==> src/rtl/sanmoku_referee_if.sv <==
// Move handshake between a move source (keypad or computer player) and the referee.
// The source drives valid/player/cell; the referee answers with ready and ack/err pulses.
interface sanmoku_referee_if;
   logic       mv_valid;
   logic       mv_player;
   logic [3:0] mv_cell;
   logic       mv_ready;
   logic       mv_ack;
   logic       mv_err;

   modport master (
      output mv_valid, mv_player, mv_cell,
      input  mv_ready, mv_ack, mv_err
   );

   modport slave (
      input  mv_valid, mv_player, mv_cell,
      output mv_ready, mv_ack, mv_err
   );
endinterface

==> src/rtl/sanmoku_referee.sv <==
// 3x3 sanmoku referee: validates moves, owns the board and turn, scores win/draw.
// Optional per-turn forfeit timer is built when REF_TIMEOUT_EN is defined.
module sanmoku_referee #(
   parameter logic        FIRST_PLAYER   = 1'b0,
   parameter int unsigned TIMEOUT_CYCLES = 1000
) (
   input  logic             CLK,
   input  logic             RST,
   sanmoku_referee_if.slave mv,
   output logic [8:0]       board_x,
   output logic [8:0]       board_o,
   output logic             turn,
   output logic             isNotEnd,
   output logic [1:0]       winner,
   output logic [7:0]       win_line
);

   typedef enum logic [2:0] {WAIT, CHECK, WIN_X, WIN_O, DRAW} state_t;

   state_t     state, state_nxt;
   logic       xfer, legal, forfeit, timeout_hit;
   logic [8:0] cell_bit;
   logic [7:0] lines_mover;
   logic [3:0] move_cnt;
   logic       ack_r, err_r;

   // Bit k set when line k is fully owned in the given occupancy map.
   function automatic logic [7:0] full_lines(input logic [8:0] b);
      logic [7:0] l;
      l[0] = b[0] & b[1] & b[2];
      l[1] = b[3] & b[4] & b[5];
      l[2] = b[6] & b[7] & b[8];
      l[3] = b[0] & b[3] & b[6];
      l[4] = b[1] & b[4] & b[7];
      l[5] = b[2] & b[5] & b[8];
      l[6] = b[0] & b[4] & b[8];
      l[7] = b[2] & b[4] & b[6];
      return l;
   endfunction

   always_ff @(posedge CLK or posedge RST) begin
      if (RST) state <= WAIT;
      else     state <= state_nxt;
   end

   always_comb begin
      state_nxt   = state;
      xfer        = 1'b0;
      legal       = 1'b0;
      forfeit     = 1'b0;
      cell_bit    = 9'd1 << mv.mv_cell;
      lines_mover = full_lines(turn ? board_o : board_x);
      case (state)
         WAIT: begin
            xfer  = mv.mv_valid;
            legal = xfer && (mv.mv_player == turn) && (mv.mv_cell <= 4'd8) &&
                    ((cell_bit & (board_x | board_o)) == 9'd0);
            if (legal) begin
               state_nxt = CHECK;
            end else if (timeout_hit && !xfer) begin
               forfeit   = 1'b1;
               state_nxt = turn ? WIN_X : WIN_O;
            end
         end
         CHECK: begin
            if (lines_mover != 8'd0) state_nxt = turn ? WIN_O : WIN_X;
            else if (move_cnt == 4'd9) state_nxt = DRAW;
            else                       state_nxt = WAIT;
         end
         default: state_nxt = state;
      endcase
   end

   assign mv.mv_ready = (state == WAIT);
   assign mv.mv_ack   = ack_r;
   assign mv.mv_err   = err_r;

   always_ff @(posedge CLK or posedge RST) begin
      if (RST) begin
         board_x  <= 9'd0;
         board_o  <= 9'd0;
         turn     <= FIRST_PLAYER;
         isNotEnd <= 1'b1;
         winner   <= 2'b00;
         win_line <= 8'd0;
         move_cnt <= 4'd0;
         ack_r    <= 1'b0;
         err_r    <= 1'b0;
      end else begin
         ack_r <= legal;
         err_r <= xfer && !legal;
         if (legal) begin
            if (turn) board_o <= board_o | cell_bit;
            else      board_x <= board_x | cell_bit;
            move_cnt <= move_cnt + 4'd1;
         end
         if (state == CHECK) begin
            if (lines_mover != 8'd0) begin
               win_line <= lines_mover;
               winner   <= turn ? 2'b10 : 2'b01;
               isNotEnd <= 1'b0;
            end else if (move_cnt == 4'd9) begin
               winner   <= 2'b11;
               isNotEnd <= 1'b0;
            end else begin
               turn <= ~turn;
            end
         end
         // A forfeit awards the game to the player who was waiting.
         if (forfeit) begin
            winner   <= turn ? 2'b01 : 2'b10;
            isNotEnd <= 1'b0;
         end
      end
   end

`ifdef REF_TIMEOUT_EN
   localparam int TO_W = $clog2(TIMEOUT_CYCLES);
   logic [TO_W-1:0] to_cnt;

   assign timeout_hit = (state == WAIT) && (to_cnt == TO_W'(TIMEOUT_CYCLES - 1));

   // Holds at the limit so an illegal attempt on the expiry cycle defers the forfeit by one cycle.
   always_ff @(posedge CLK or posedge RST) begin
      if (RST)                             to_cnt <= '0;
      else if (legal)                      to_cnt <= '0;
      else if (state == WAIT && !timeout_hit) to_cnt <= to_cnt + 1'b1;
   end
`else
   logic unused_timeout;
   assign unused_timeout = ^32'(TIMEOUT_CYCLES);
   assign timeout_hit    = 1'b0;
`endif

endmodule
==> src/flat_wrapper.sv <==
// flat-port wrapper written by rule: the top's interface ports become plain ports
module sanmoku_referee_flat 
#(
   parameter logic        FIRST_PLAYER   = 1'b0,
   parameter int unsigned TIMEOUT_CYCLES = 1000
)
  (CLK, RST, board_x, board_o, turn, isNotEnd, winner, win_line, mv_mv_valid, mv_mv_player, mv_mv_cell, mv_mv_ready, mv_mv_ack, mv_mv_err);
  sanmoku_referee_if mv_i ();
  input  logic CLK;
  input  logic RST;
  output logic [8:0] board_x;
  output logic [8:0] board_o;
  output logic turn;
  output logic isNotEnd;
  output logic [1:0] winner;
  output logic [7:0] win_line;
  input wire logic [$bits(mv_i.mv_valid)-1:0] mv_mv_valid;
  input wire logic [$bits(mv_i.mv_player)-1:0] mv_mv_player;
  input wire logic [$bits(mv_i.mv_cell)-1:0] mv_mv_cell;
  output wire logic [$bits(mv_i.mv_ready)-1:0] mv_mv_ready;
  output wire logic [$bits(mv_i.mv_ack)-1:0] mv_mv_ack;
  output wire logic [$bits(mv_i.mv_err)-1:0] mv_mv_err;
  assign mv_i.mv_valid = mv_mv_valid;
  assign mv_i.mv_player = mv_mv_player;
  assign mv_i.mv_cell = mv_mv_cell;
  assign mv_mv_ready = mv_i.mv_ready;
  assign mv_mv_ack = mv_i.mv_ack;
  assign mv_mv_err = mv_i.mv_err;
  sanmoku_referee #(.FIRST_PLAYER(FIRST_PLAYER), .TIMEOUT_CYCLES(TIMEOUT_CYCLES)) u_core (.CLK(CLK), .RST(RST), .mv(mv_i), .board_x(board_x), .board_o(board_o), .turn(turn), .isNotEnd(isNotEnd), .winner(winner), .win_line(win_line));
endmodule
==> config.mk <==
export PLATFORM = asap7
export DESIGN_NAME = sanmoku_referee_flat
export DESIGN_NICKNAME = d
export VERILOG_FILES = /design/src/rtl/sanmoku_referee_if.sv /design/src/rtl/sanmoku_referee.sv /design/src/flat_wrapper.sv
export SDC_FILE = /design/constraint.sdc
export NUM_CORES = 1
export LEC_CHECK = 0
export ABC_AREA = 1
export BUFFER_PORTS_ARGS = -buffer_cell BUFx2_ASAP7_75t_R
export CAP_MARGIN = 10
export CORE_MARGIN = 1
export CORE_UTILIZATION = 58
export CORNER = WC
export DETAILED_ROUTE_END_ITERATION = 7
export PLACE_DENSITY = 0.86
export SLEW_MARGIN = 10
export SYNTH_ARGS = -nofsm -noshare
export SYNTH_HDL_FRONTEND = slang
export SYNTH_SLANG_ARGS = --single-unit
==> constraint.sdc <==
# times in ps, capacitances in fF
create_clock -name CLK -period 570 [get_ports CLK]
set_input_delay 114 -clock CLK [delete_from_list [all_inputs] [get_ports CLK]]
set_output_delay 114 -clock CLK [all_outputs]
set_load 1 [all_outputs]
==> results of run 1 <==
## registers in the layout (all words and copies together) (netlist names)
register	flops
u_core.board_o	9
u_core.board_x	9
u_core.isNotEnd	1
u_core.state	3
u_core.mv.mv_err	1
u_core.mv.mv_ack	1
u_core.turn	1
u_core.move_cnt	4
u_core.win_line	8
u_core.winner	2
## cell families after synthesis
logic type | share of synthesized area
AOI/OAI and AO/OA | 0.174
xor gates and xnor gates | 0.0261
buffers and inverters | 0.103
DFF | 0.402
other | 0.00119
and+or+nand+nor | 0.294
## power breakdown
group          switching (W)  internal [W]
Clock              0.0000199     0.0000174
Combinational      0.0000326     0.0000263
Sequential        0.00000547     0.0000716
## layer usage
layer / global-route usage / share of wire / up-vias
M7: 0 / 0 / -
M4: 0.0288 / 0.094 / 22
M1: - / - / 961
M5: 0.0206 / 0.026 / 0
M3: 0.169 / 0.53 / 120
M6: 0 / 0 / 0
M2: 0.179 / 0.35 / 1364
## cells in the final DEF, fill, tap and decap left out, types with 3 or more instances in the layout
cell type    synthesis  final
OR3x1                6      6
NAND2x1             49     49
INVx2                6      7
NAND3x1              4      4
INVx1               52     51
TIEHIx1              1     39
AND2x2              10     10
DFFASRHQNx1         39     39
NOR2x1              18     18
AND3x1               7      7
XOR2x2               5      5
OAI21x1             50     50
BUFx2                1     48
NOR3x1               3      3
AOI21x1              4      4
NAND2x2              4      4
## stage by stage
step                      area, µm²  instances  setup WS (ps)  utilization  hold WS (ps)
final                          43.2        415           60.5        0.694          62.1
after global routing           43.2        415           37.2        0.694          61.6
after CTS                      43.2        415           60.9        0.694          62.6
after detailed placement       42.4        408           66.2        0.682          82.0
after global placement         42.4        408           68.2        0.682          81.2
after floorplan                38.5        312            120            -          78.1
## how the worst max path moves through the flow
stage	endpoint	cells past startpoint	slack (ps)
floorplan	u_core.winner[0]	12	120
global placement	u_core.winner[0]	11	68
detailed placement	u_core.winner[0]	11	66
CTS	u_core.winner[0]	11	61
global route	u_core.winner[0]	11	37
finish	u_core.winner[0]	12	60
## cell type report
class	instances	share of cell area
sequential	39	0.343
timing repair buffer	44	0.0760
tie	39	0.0395
clock buffer	7	0.0172
inverter	59	0.0645
tap	58	0.0392
multi-input combinational	169	0.421
==> summary.md, run 1 <==
| Metric | Value |
|---|---|
| Total GRT Usage | 0.0816 |
| Netlist cell types | 26 |
| Port bufs | 40 |
| Area of the multi-input gates | 18.2 µm² |
| Clk buf depth | 2 |
| Clock insertion delay at the later pin of the skew report | 79 ps |
| PostCTS Resize Cnt | 0 |
| Nets | 365 |
| CTS tree | built |
| Synth Flop Type | DFFASRHQNx1 |
| Cells after Synth | 274 |
| Boundary pin count | 41 |
| M3 WL | 325 µm |
| Peak per-stage delay on the critical path | 97 ps |
| FF/Latch Area | 14.8 µm² |
| Commonest cells in the netlist | 52 x INVx1, 50 x OAI21x1, 49 x NAND2x1 |
| Reg clk slew, reported paths | 56 ps |
| WL/cell | 1.48 µm |
| Max-slew headroom | 0.503 |
| Most common cell in the synthesized netlist | INVx1 |
| Tightest Pin Transition | 159 ps |
| Max-cap viol count | 0 |
| DP Wirelength | 509 µm |
| Max VDD drop | 0.973 mV |
| Routed wire length | 614 µm |
| CTS buffer count | 5 |
| CP Max Fanout | 20 |
| CP max-delay cell | DFFASRHQNx1 |
| Drt drc | 0 |
| Power, Total | 0.000174 W |
| Post-CTS Hold Buffers | 0 |
| Crit path DAT | 564 ps |
| Leakage | 445 nW |
| Synthesized area per cell | 0.134 µm² |
| Critical Path End Type | register |
| Register area share after synthesis | 0.402 |
| CP most frequent cell | NAND2x2 |
| # rows | 29 |
| Outcome | finished, final reports clean |
| Synthesis Warnings | 1 |
| Setup Fix Bufs, Post-CTS | 0 |
| CP Launch Type | register |
| Clk_skew | 9.13 ps |
| CTS root buf | BUFx2 |
| First-pass GRT wire length | 1050 µm |
| Clock sinks | 39 |
| Netlist area before placement | 36.8 µm² |
| GPL Wtd Cong | 0.557 |
| Max Slew Vio Count | 0 |
| Kind of critical path | register to register |
| Antenna Cells | 0 |
| Setup tns final | 0 ps |
| Post-synthesis async set-or-reset flop share | 1.00 |
| Post-route ant nets | 0 |
| Synth area leader | DFFASRHQNx1 |
| Layout cell share with drive strength beyond 1 | 0.238 |
| Highest clock rate | 1.96 GHz |
| Synth Register Bits | 39 |
| Tcrit/Tclk final | 0.894 |
| Vias/cell | 5.94 |
| Vias in the first global route | 2340 |
| Overflow after GRT | 0 |
| M4 WL | 58 µm |
| Worst path buffer plus inverter count | 4 |
| Worst min path class | primary input to asynchronous set/reset pin |
| Die Y | 9.97 µm |
| Via count | 2467 |
| TritonRoute pass-1 iters | 3 |
| Worst r2r path cells | 12 |
| Yosys top cell area share | 0.402 |
| Die footprint | 99.3 µm² |
| Ranking of synthesized cells by area | DFFASRHQNx1 40%, OAI21x1 16%, NAND2x1 12% |
| Final min period | 510 ps |
| RR Endpoint | u_core.winner[0] |
| Filler cells | 345 |
| Unrepaired setup endpoints after global routing | no |
| Layout area overhead | 17.3% |
| R2r setup slk | 60 ps |
| Crit path from | u_core.turn |
| Largest net degree at the start of global routing | 25 |
| WP data required | 624 ps |
| Placeable Area | 62.2 µm² |
| Final Hold Fails | 0 |
| Final setup violation count | 0 |
| H-tree levels | 2 |
| FF-to-FF Start | u_core.turn |
| Die X | 9.97 µm |
| DR iter-0 viols | 46 |
| Cells along the critical path | BUFx2, INVx8, NAND2x2, NAND2x2, NOR2x1, OAI21x1, NAND2x1, OAI21x1, BUFx6f, NOR2x2, INVx2, NAND2x2 |
| Family with the most delay on the worst path | buffers and inverters |
| Wl on M2 | 213 µm |
| Initial Util | 0.592 |
| Pwr Density | 4030 nW/µm² |
Power figures use the tool's default switching activity.
==> run 2: changes to the inputs <==
Settings changed: REMOVE_ABC_BUFFERS set to 1, SKIP_LAST_GASP set to 1.
==> run 2 against run 1 <==
Effect of this change:
- non-clock buffer count did not move
- final area fell by 0.68%
- wire length fell by 0.81%
- global-route usage fell by 0.19 points
- total power fell by 6.2%
- combinational power barely moved
- critical path depth fell by 1
- fmax fell by 3.5%
- sequential share of layout area rose by 0.23 points
- clock-buffer cell count fell by 1
- via count fell by 0.77%
- clock power fell by 28%
- largest cell class unchanged
- highest routed layer unchanged
==> summary.md, run 2 (same netlist as run 1, synthesis figures left out) <==
| Metric | Value |
|---|---|
| Die footprint | 99.3 µm² (unchanged) |
| Final min period | 528 ps (was 510 ps) |
| CTS tree | built (unchanged) |
| Critical Path End Type | register (unchanged) |
| Port bufs | 40 (unchanged) |
| Tcrit/Tclk final | 0.926 (was 0.894) |
| Internal power | 0.000106 W (was 0.000115 W) |
| Setup Fix Bufs, Post-CTS | 0 (unchanged) |
| Total GRT Usage | 0.0798 (was 0.0816) |
| Clk_skew | 7.04 ps (was 9.13 ps) |
| Clock insertion delay at the later pin of the skew report | 76 ps (was 79 ps) |
| WP data required | 618 ps (was 624 ps) |
| Pwr Density | 3800 nW/µm² (was 4030 nW/µm²) |
| Highest clock rate | 1.89 GHz (was 1.96 GHz) |
| Final setup violation count | 0 (unchanged) |
| Psw | 0.0000563 W (was 0.0000580 W) |
| Setup tns final | 0 ps (unchanged) |
| Clock sinks | 39 (unchanged) |
| Vias/cell | 5.91 (was 5.94) |
| FF/Latch Area | 14.8 µm² (unchanged) |
| First-pass GRT wire length | 1010 µm (was 1050 µm) |
| Max-cap viol count | 0 (unchanged) |
| Combinational share of power | 0.362 (was 0.341) |
| Initial Util | 0.592 (unchanged) |
| Largest net degree at the start of global routing | 26 (was 25) |
| CTS buffer count | 5 (unchanged) |
| Filler cells | 370 (was 345) |
| Max VDD drop | 1.05 mV (was 0.973 mV) |
| Nets | 365 (unchanged) |
| Switching Fraction | 0.345 (was 0.334) |
| Drt drc | 0 (unchanged) |
| Largest regs | u_core.board_o (9), u_core.board_x (9), u_core.win_line (8) (unchanged) |
| TritonRoute pass-1 iters | 2 (was 3) |
| Final Util | 0.690 (was 0.694) |
| CP Max Fanout | 16 (was 20) |
| Tightest Pin Transition | 177 ps (was 159 ps) |
| Max-slew headroom | 0.446 (was 0.503) |
| Most frequent cells in the layout | 51 x INVx1, 50 x OAI21x1, 49 x NAND2x1, 48 x BUFx2 (unchanged) |
| Post-CTS Hold Buffers | 0 (unchanged) |
| Max Slew Vio Count | 0 (unchanged) |
| Final Hold Fails | 0 (unchanged) |
| Placeable Area | 62.2 µm² (unchanged) |
| Die Y | 9.97 µm (unchanged) |
| Routed wire length | 609 µm (was 614 µm) |
| H-tree levels | 2 (unchanged) |
| Worst min path class | primary input to asynchronous set/reset pin (unchanged) |
| Post-route ant nets | 0 (unchanged) |
| Commonest non-fill, non-tap cell in the layout | INVx1 (unchanged) |
| Layout cell share with drive strength beyond 1 | 0.236 (was 0.238) |
| Post-Place Setup Slack | 47.9 ps (was 66.2 ps) |
| Clk buf depth | 2 (unchanged) |
| # rows | 29 (unchanged) |
| Layout area overhead | 16.5% (was 17.3%) |
| Unrepaired setup endpoints after global routing | no (unchanged) |
| Cells along the critical path | BUFx5, INVx8, NAND2x2, NAND2x2, NOR2x1, OAI21x1, NAND2x1, OAI21x1, BUFx5, NAND2x1, OAI21x1 (was BUFx2, INVx8, NAND2x2, NAND2x2, NOR2x1, OAI21x1, NAND2x1, OAI21x1, BUFx6f, NOR2x2, INVx2, NAND2x2) |
| Worst r2r path cells | 11 (was 12) |
| Vias in the first global route | 2250 (was 2340) |
| Reg power frac | 0.474 (was 0.444) |
| Clock share of power | 0.164 (was 0.215) |
| Peak per-stage delay on the critical path | 101 ps (was 97 ps) |
| CP max-delay cell | DFFASRHQNx1 (unchanged) |
| Outcome | finished, final reports clean (unchanged) |
| Crit path DAT | 575 ps (was 564 ps) |
| Leakage | 439 nW (was 445 nW) |
| CTS root buf | BUFx2 (unchanged) |
| PostCTS Resize Cnt | 0 (unchanged) |
| Antenna Cells | 0 (unchanged) |
| WL/cell | 1.47 µm (was 1.48 µm) |
| Die X | 9.97 µm (unchanged) |
| R2r setup slk | 42 ps (was 60 ps) |
| CP most frequent cell | OAI21x1 (was NAND2x2) |
| Fin worst setup slack | 42.1 ps (was 60.5 ps) |
| Boundary pin count | 41 (unchanged) |
| GPL Wtd Cong | 0.534 (was 0.557) |
| Overflow after GRT | 0 (unchanged) |
| CP Launch Type | register (unchanged) |
| DP Wirelength | 511 µm (was 509 µm) |
| Reg clk slew, reported paths | 50 ps (was 56 ps) |
| DR iter-0 viols | 5 (was 46) |
| Via count | 2448 (was 2467) |
| Area of the multi-input gates | 18.2 µm² (unchanged) |
| Kind of critical path | register to register (unchanged) |
[run 2: cell types whose count changed in the layout (fill, tap and decap cells not counted), sizes merged]
cell | before | now
BUF | 51 | 50
[run 2: final timing paths]
check,start,to
hold / removal,RST,u_core.state[1]
setup reg to reg,u_core.turn,u_core.win_line[3]
hold reg to reg,u_core.board_o[1],u_core.board_o[1]
min in group CLK,u_core.board_o[1],u_core.board_o[1]
setup / recovery,u_core.turn,u_core.win_line[3]
max in group asynchronous,RST,u_core.winner[0]
[run 2: metrics by stage]
stage	instance area (µm²)	cells	hold WS, ps	total power (W)
detailed placement	42.4	408	84.1	0.000139
floorplan	37.4	306	78.1	0.000123
CTS	42.9	414	70.5	0.000165
global placement	42.4	408	79.8	0.000138
finish	42.9	414	68.5	0.000163
global route	42.9	414	67.8	0.000170
[run 2: final cells by class]
type / count / area share
sequential: 39 / 0.345
multi-input combinational: 169 / 0.424
inverter: 59 / 0.0650
clock buffer: 6 / 0.0102
tap: 58 / 0.0395
tie: 39 / 0.0398
timing repair buffer: 44 / 0.0769
[run 2: metal layers]
metal	global-route usage	routed length (µm)	vias to the layer above	part of all wire
M5	0.0244	21	0	0.034
M1	-	-	960	-
M3	0.166	311	122	0.51
M2	0.172	220	1337	0.36
M7	0	0	-	0
M4	0.0267	55	29	0.090
M6	0	0	0	0
[run 2: power groups by stage]
stage                     sequential [W]  clock (W)  combinational, W
after floorplan                0.0000787          0         0.0000446
after global placement         0.0000790          0         0.0000586
after detailed placement       0.0000793          0         0.0000596
after CTS                      0.0000775  0.0000273         0.0000598
after global routing           0.0000780  0.0000293         0.0000627
final                          0.0000773  0.0000267         0.0000590
[run 2: critical path, delay by kind of cell, from the launching register on]
kind	cells	cell delay, ps
buffers and inverters	3	164
flip-flops	1	101
AND/OR/NAND/NOR	5	133
AO/OA/AOI/OAI	3	97
==> run 3: changes to the inputs <==
Settings changed: RECOVER_POWER set to 25, REMOVE_ABC_BUFFERS 1 to unset.
==> run 3 against run 2 <==
Effect of this change:
- final cell count grew 0.24%
- highest routed layer unchanged
- critical endpoint is now u_core.winner[0]
- sequential share of layout area shrank 0.22 points
- via count grew 0.78%
- flip-flop and latch count is the same
- combinational power is essentially flat
- first-iteration DRC count grew to 9.2 times the previous value
==> summary.md, run 3 (same netlist as run 1, synthesis figures left out) <==
| Metric | Value |
|---|---|
| Clock insertion delay at the later pin of the skew report | 79 ps (was 76 ps) |
| Vias/cell | 5.94 (was 5.91) |
| DR iter-0 viols | 46 (was 5) |
| Highest clock rate | 1.96 GHz (was 1.89 GHz) |
| CP Launch Type | register (unchanged) |
| Clock sinks | 39 (unchanged) |
| Nets | 365 (unchanged) |
| # rows | 29 (unchanged) |
| CTS root buf | BUFx2 (unchanged) |
| Hold Slack | 78.1 ps (was 68.5 ps) |
| Placed instance count | 408 (unchanged) |
| Critical Path End Type | register (unchanged) |
| Largest regs | u_core.board_o (9), u_core.board_x (9), u_core.win_line (8) (unchanged) |
| Placeable Area | 62.2 µm² (unchanged) |
| Layout cell share with drive strength beyond 1 | 0.235 (was 0.236) |
| FF/Latch Area | 14.8 µm² (unchanged) |
| Tcrit/Tclk final | 0.894 (was 0.926) |
| Routed wire length | 614 µm (was 609 µm) |
| Filler cells | 346 (was 370) |
| Post-route ant nets | 0 (unchanged) |
| Die Y | 9.97 µm (unchanged) |
| Post-CTS Hold Buffers | 0 (unchanged) |
| Via count | 2467 (was 2448) |
| CP max-delay cell | DFFASRHQNx1 (unchanged) |
| DP Wirelength | 509 µm (was 511 µm) |
| Die X | 9.97 µm (unchanged) |
| Crit path DAT | 564 ps (was 575 ps) |
| Unrepaired setup endpoints after global routing | no (unchanged) |
| Max Slew Vio Count | 0 (unchanged) |
| Cells along the critical path | BUFx2, INVx8, NAND2x2, NAND2x2, NOR2x1, OAI21x1, NAND2x1, OAI21x1, BUFx6f, NOR2x2, INVx2, NAND2x2 (was BUFx5, INVx8, NAND2x2, NAND2x2, NOR2x1, OAI21x1, NAND2x1, OAI21x1, BUFx5, NAND2x1, OAI21x1) |
| Worst min path class | primary input to register (was primary input to asynchronous set/reset pin) |
| Antenna Cells | 0 (unchanged) |
| PostCTS Resize Cnt | 0 (unchanged) |
| CP most frequent cell | NAND2x2 (was OAI21x1) |
| Finished Layout Cells | 415 (was 414) |
| Final setup violation count | 0 (unchanged) |
| Final min period | 510 ps (was 528 ps) |
| WP data required | 624 ps (was 618 ps) |
| Total GRT Usage | 0.0816 (was 0.0798) |
| Port bufs | 40 (unchanged) |
| WL/cell | 1.48 µm (was 1.47 µm) |
| Tightest Pin Transition | 314 ps (was 177 ps) |
| Outcome | finished, final reports clean (unchanged) |
| Pwr Density | 4030 nW/µm² (was 3800 nW/µm²) |
| R2r setup slk | 60 ps (was 42 ps) |
| Max-slew headroom | 0.0196 (was 0.446) |
| First-pass GRT wire length | 1050 µm (was 1010 µm) |
| Setup Fix Bufs, Post-CTS | 0 (unchanged) |
| Max-cap viol count | 0 (unchanged) |
| Clk buf depth | 2 (unchanged) |
| Drt drc | 0 (unchanged) |
| Peak per-stage delay on the critical path | 97 ps (was 101 ps) |
| Commonest non-fill, non-tap cell in the layout | INVx1 (unchanged) |
| CP Max Fanout | 20 (was 16) |
| Overflow after GRT | 0 (unchanged) |
| Initial Util | 0.592 (unchanged) |
| Clk_skew | 9.13 ps (was 7.04 ps) |
| Setup tns final | 0 ps (unchanged) |
| Final Hold Fails | 0 (unchanged) |
| Largest net degree at the start of global routing | 25 (was 26) |
| TritonRoute pass-1 iters | 3 (was 2) |
| Vias in the first global route | 2340 (was 2250) |
| Final Util | 0.694 (was 0.690) |
| Boundary pin count | 41 (unchanged) |
| GPL Wtd Cong | 0.557 (was 0.534) |
| Kind of critical path | register to register (unchanged) |
| CTS buffer count | 5 (unchanged) |
| Power, Total | 0.000174 W (was 0.000163 W) |
| Leakage | 445 nW (was 439 nW) |
| Max VDD drop | 0.973 mV (was 1.05 mV) |
| Die footprint | 99.3 µm² (unchanged) |
| H-tree levels | 2 (unchanged) |
| Area of the multi-input gates | 18.2 µm² (unchanged) |
| Layout area overhead | 17.2% (was 16.5%) |
| Reg clk slew, reported paths | 55 ps (was 50 ps) |
| CTS tree | built (unchanged) |
| Most frequent cells in the layout | 52 x INVx1, 50 x OAI21x1, 49 x NAND2x1, 48 x BUFx2 (was 51 x INVx1, 50 x OAI21x1, 49 x NAND2x1, 48 x BUFx2) |
==> run 3: cell types whose count changed in the layout (fill, tap and decap cells not counted) <==
cell    delta
BUFx6f     +1
INVx1      +1
BUFx5      -2
BUFx8      +1
BUFx10     +1
INVx2      -1
==> run 3: layout make-up <==
cell class / instances / share of cell area
timing repair buffer: 44 / 0.0760
clock buffer: 7 / 0.0172
sequential: 39 / 0.343
multi-input combinational: 169 / 0.421
tap: 58 / 0.0392
tie: 39 / 0.0395
inverter: 59 / 0.0642
==> run 3: final timing paths <==
path                                   start                 to  depth (start not counted)
setup / recovery                 u_core.turn   u_core.winner[0]                         12
min in group asynchronous                RST   u_core.mv.mv_ack                          2
hold reg to reg            u_core.board_o[1]  u_core.board_o[1]                          1
setup reg to reg                 u_core.turn   u_core.winner[0]                         12
max in group asynchronous                RST  u_core.board_o[5]                          3
hold / removal                 mv_mv_cell[2]  u_core.board_x[8]                          3
==> run 3: per-stage QoR <==
step	worst slack [ps]	area [µm²]
floorplan	120	38.5
CTS	60.9	43.2
global route	37.2	43.1
global placement	68.2	42.4
detailed placement	66.2	42.4
finish	60.5	43.1
==> run 3: worst max-delay path, delay by kind of cell, from the launching register on <==
family / cells / cell delay (ps)
buffers and inverters: 4 / 176
AND/OR/NAND/NOR: 6 / 166
flip-flops: 1 / 97
AO/OA/AOI/OAI: 2 / 42
==> run 3: report_power, final <==
| part | switching, W | total [W] | internal (W) |
|---|---|---|---|
| combinational | 0.0000326 | 0.0000593 | 0.0000263 |
| clock | 0.0000199 | 0.0000373 | 0.0000174 |
| sequential | 0.00000547 | 0.0000773 | 0.0000717 |
| total | 0.0000580 | 0.000174 | 0.000115 |
==> run 3: layer usage <==
layer / vias to the layer above / wire, µm / part of all wire / global-route usage
M7: - / 0 / 0 / 0
M6: 0 / 0 / 0 / 0
M5: 0 / 16 / 0.026 / 0.0206
M4: 22 / 58 / 0.094 / 0.0288
M3: 120 / 325 / 0.53 / 0.169
M2: 1364 / 213 / 0.35 / 0.179
M1: 961 / - / - / -
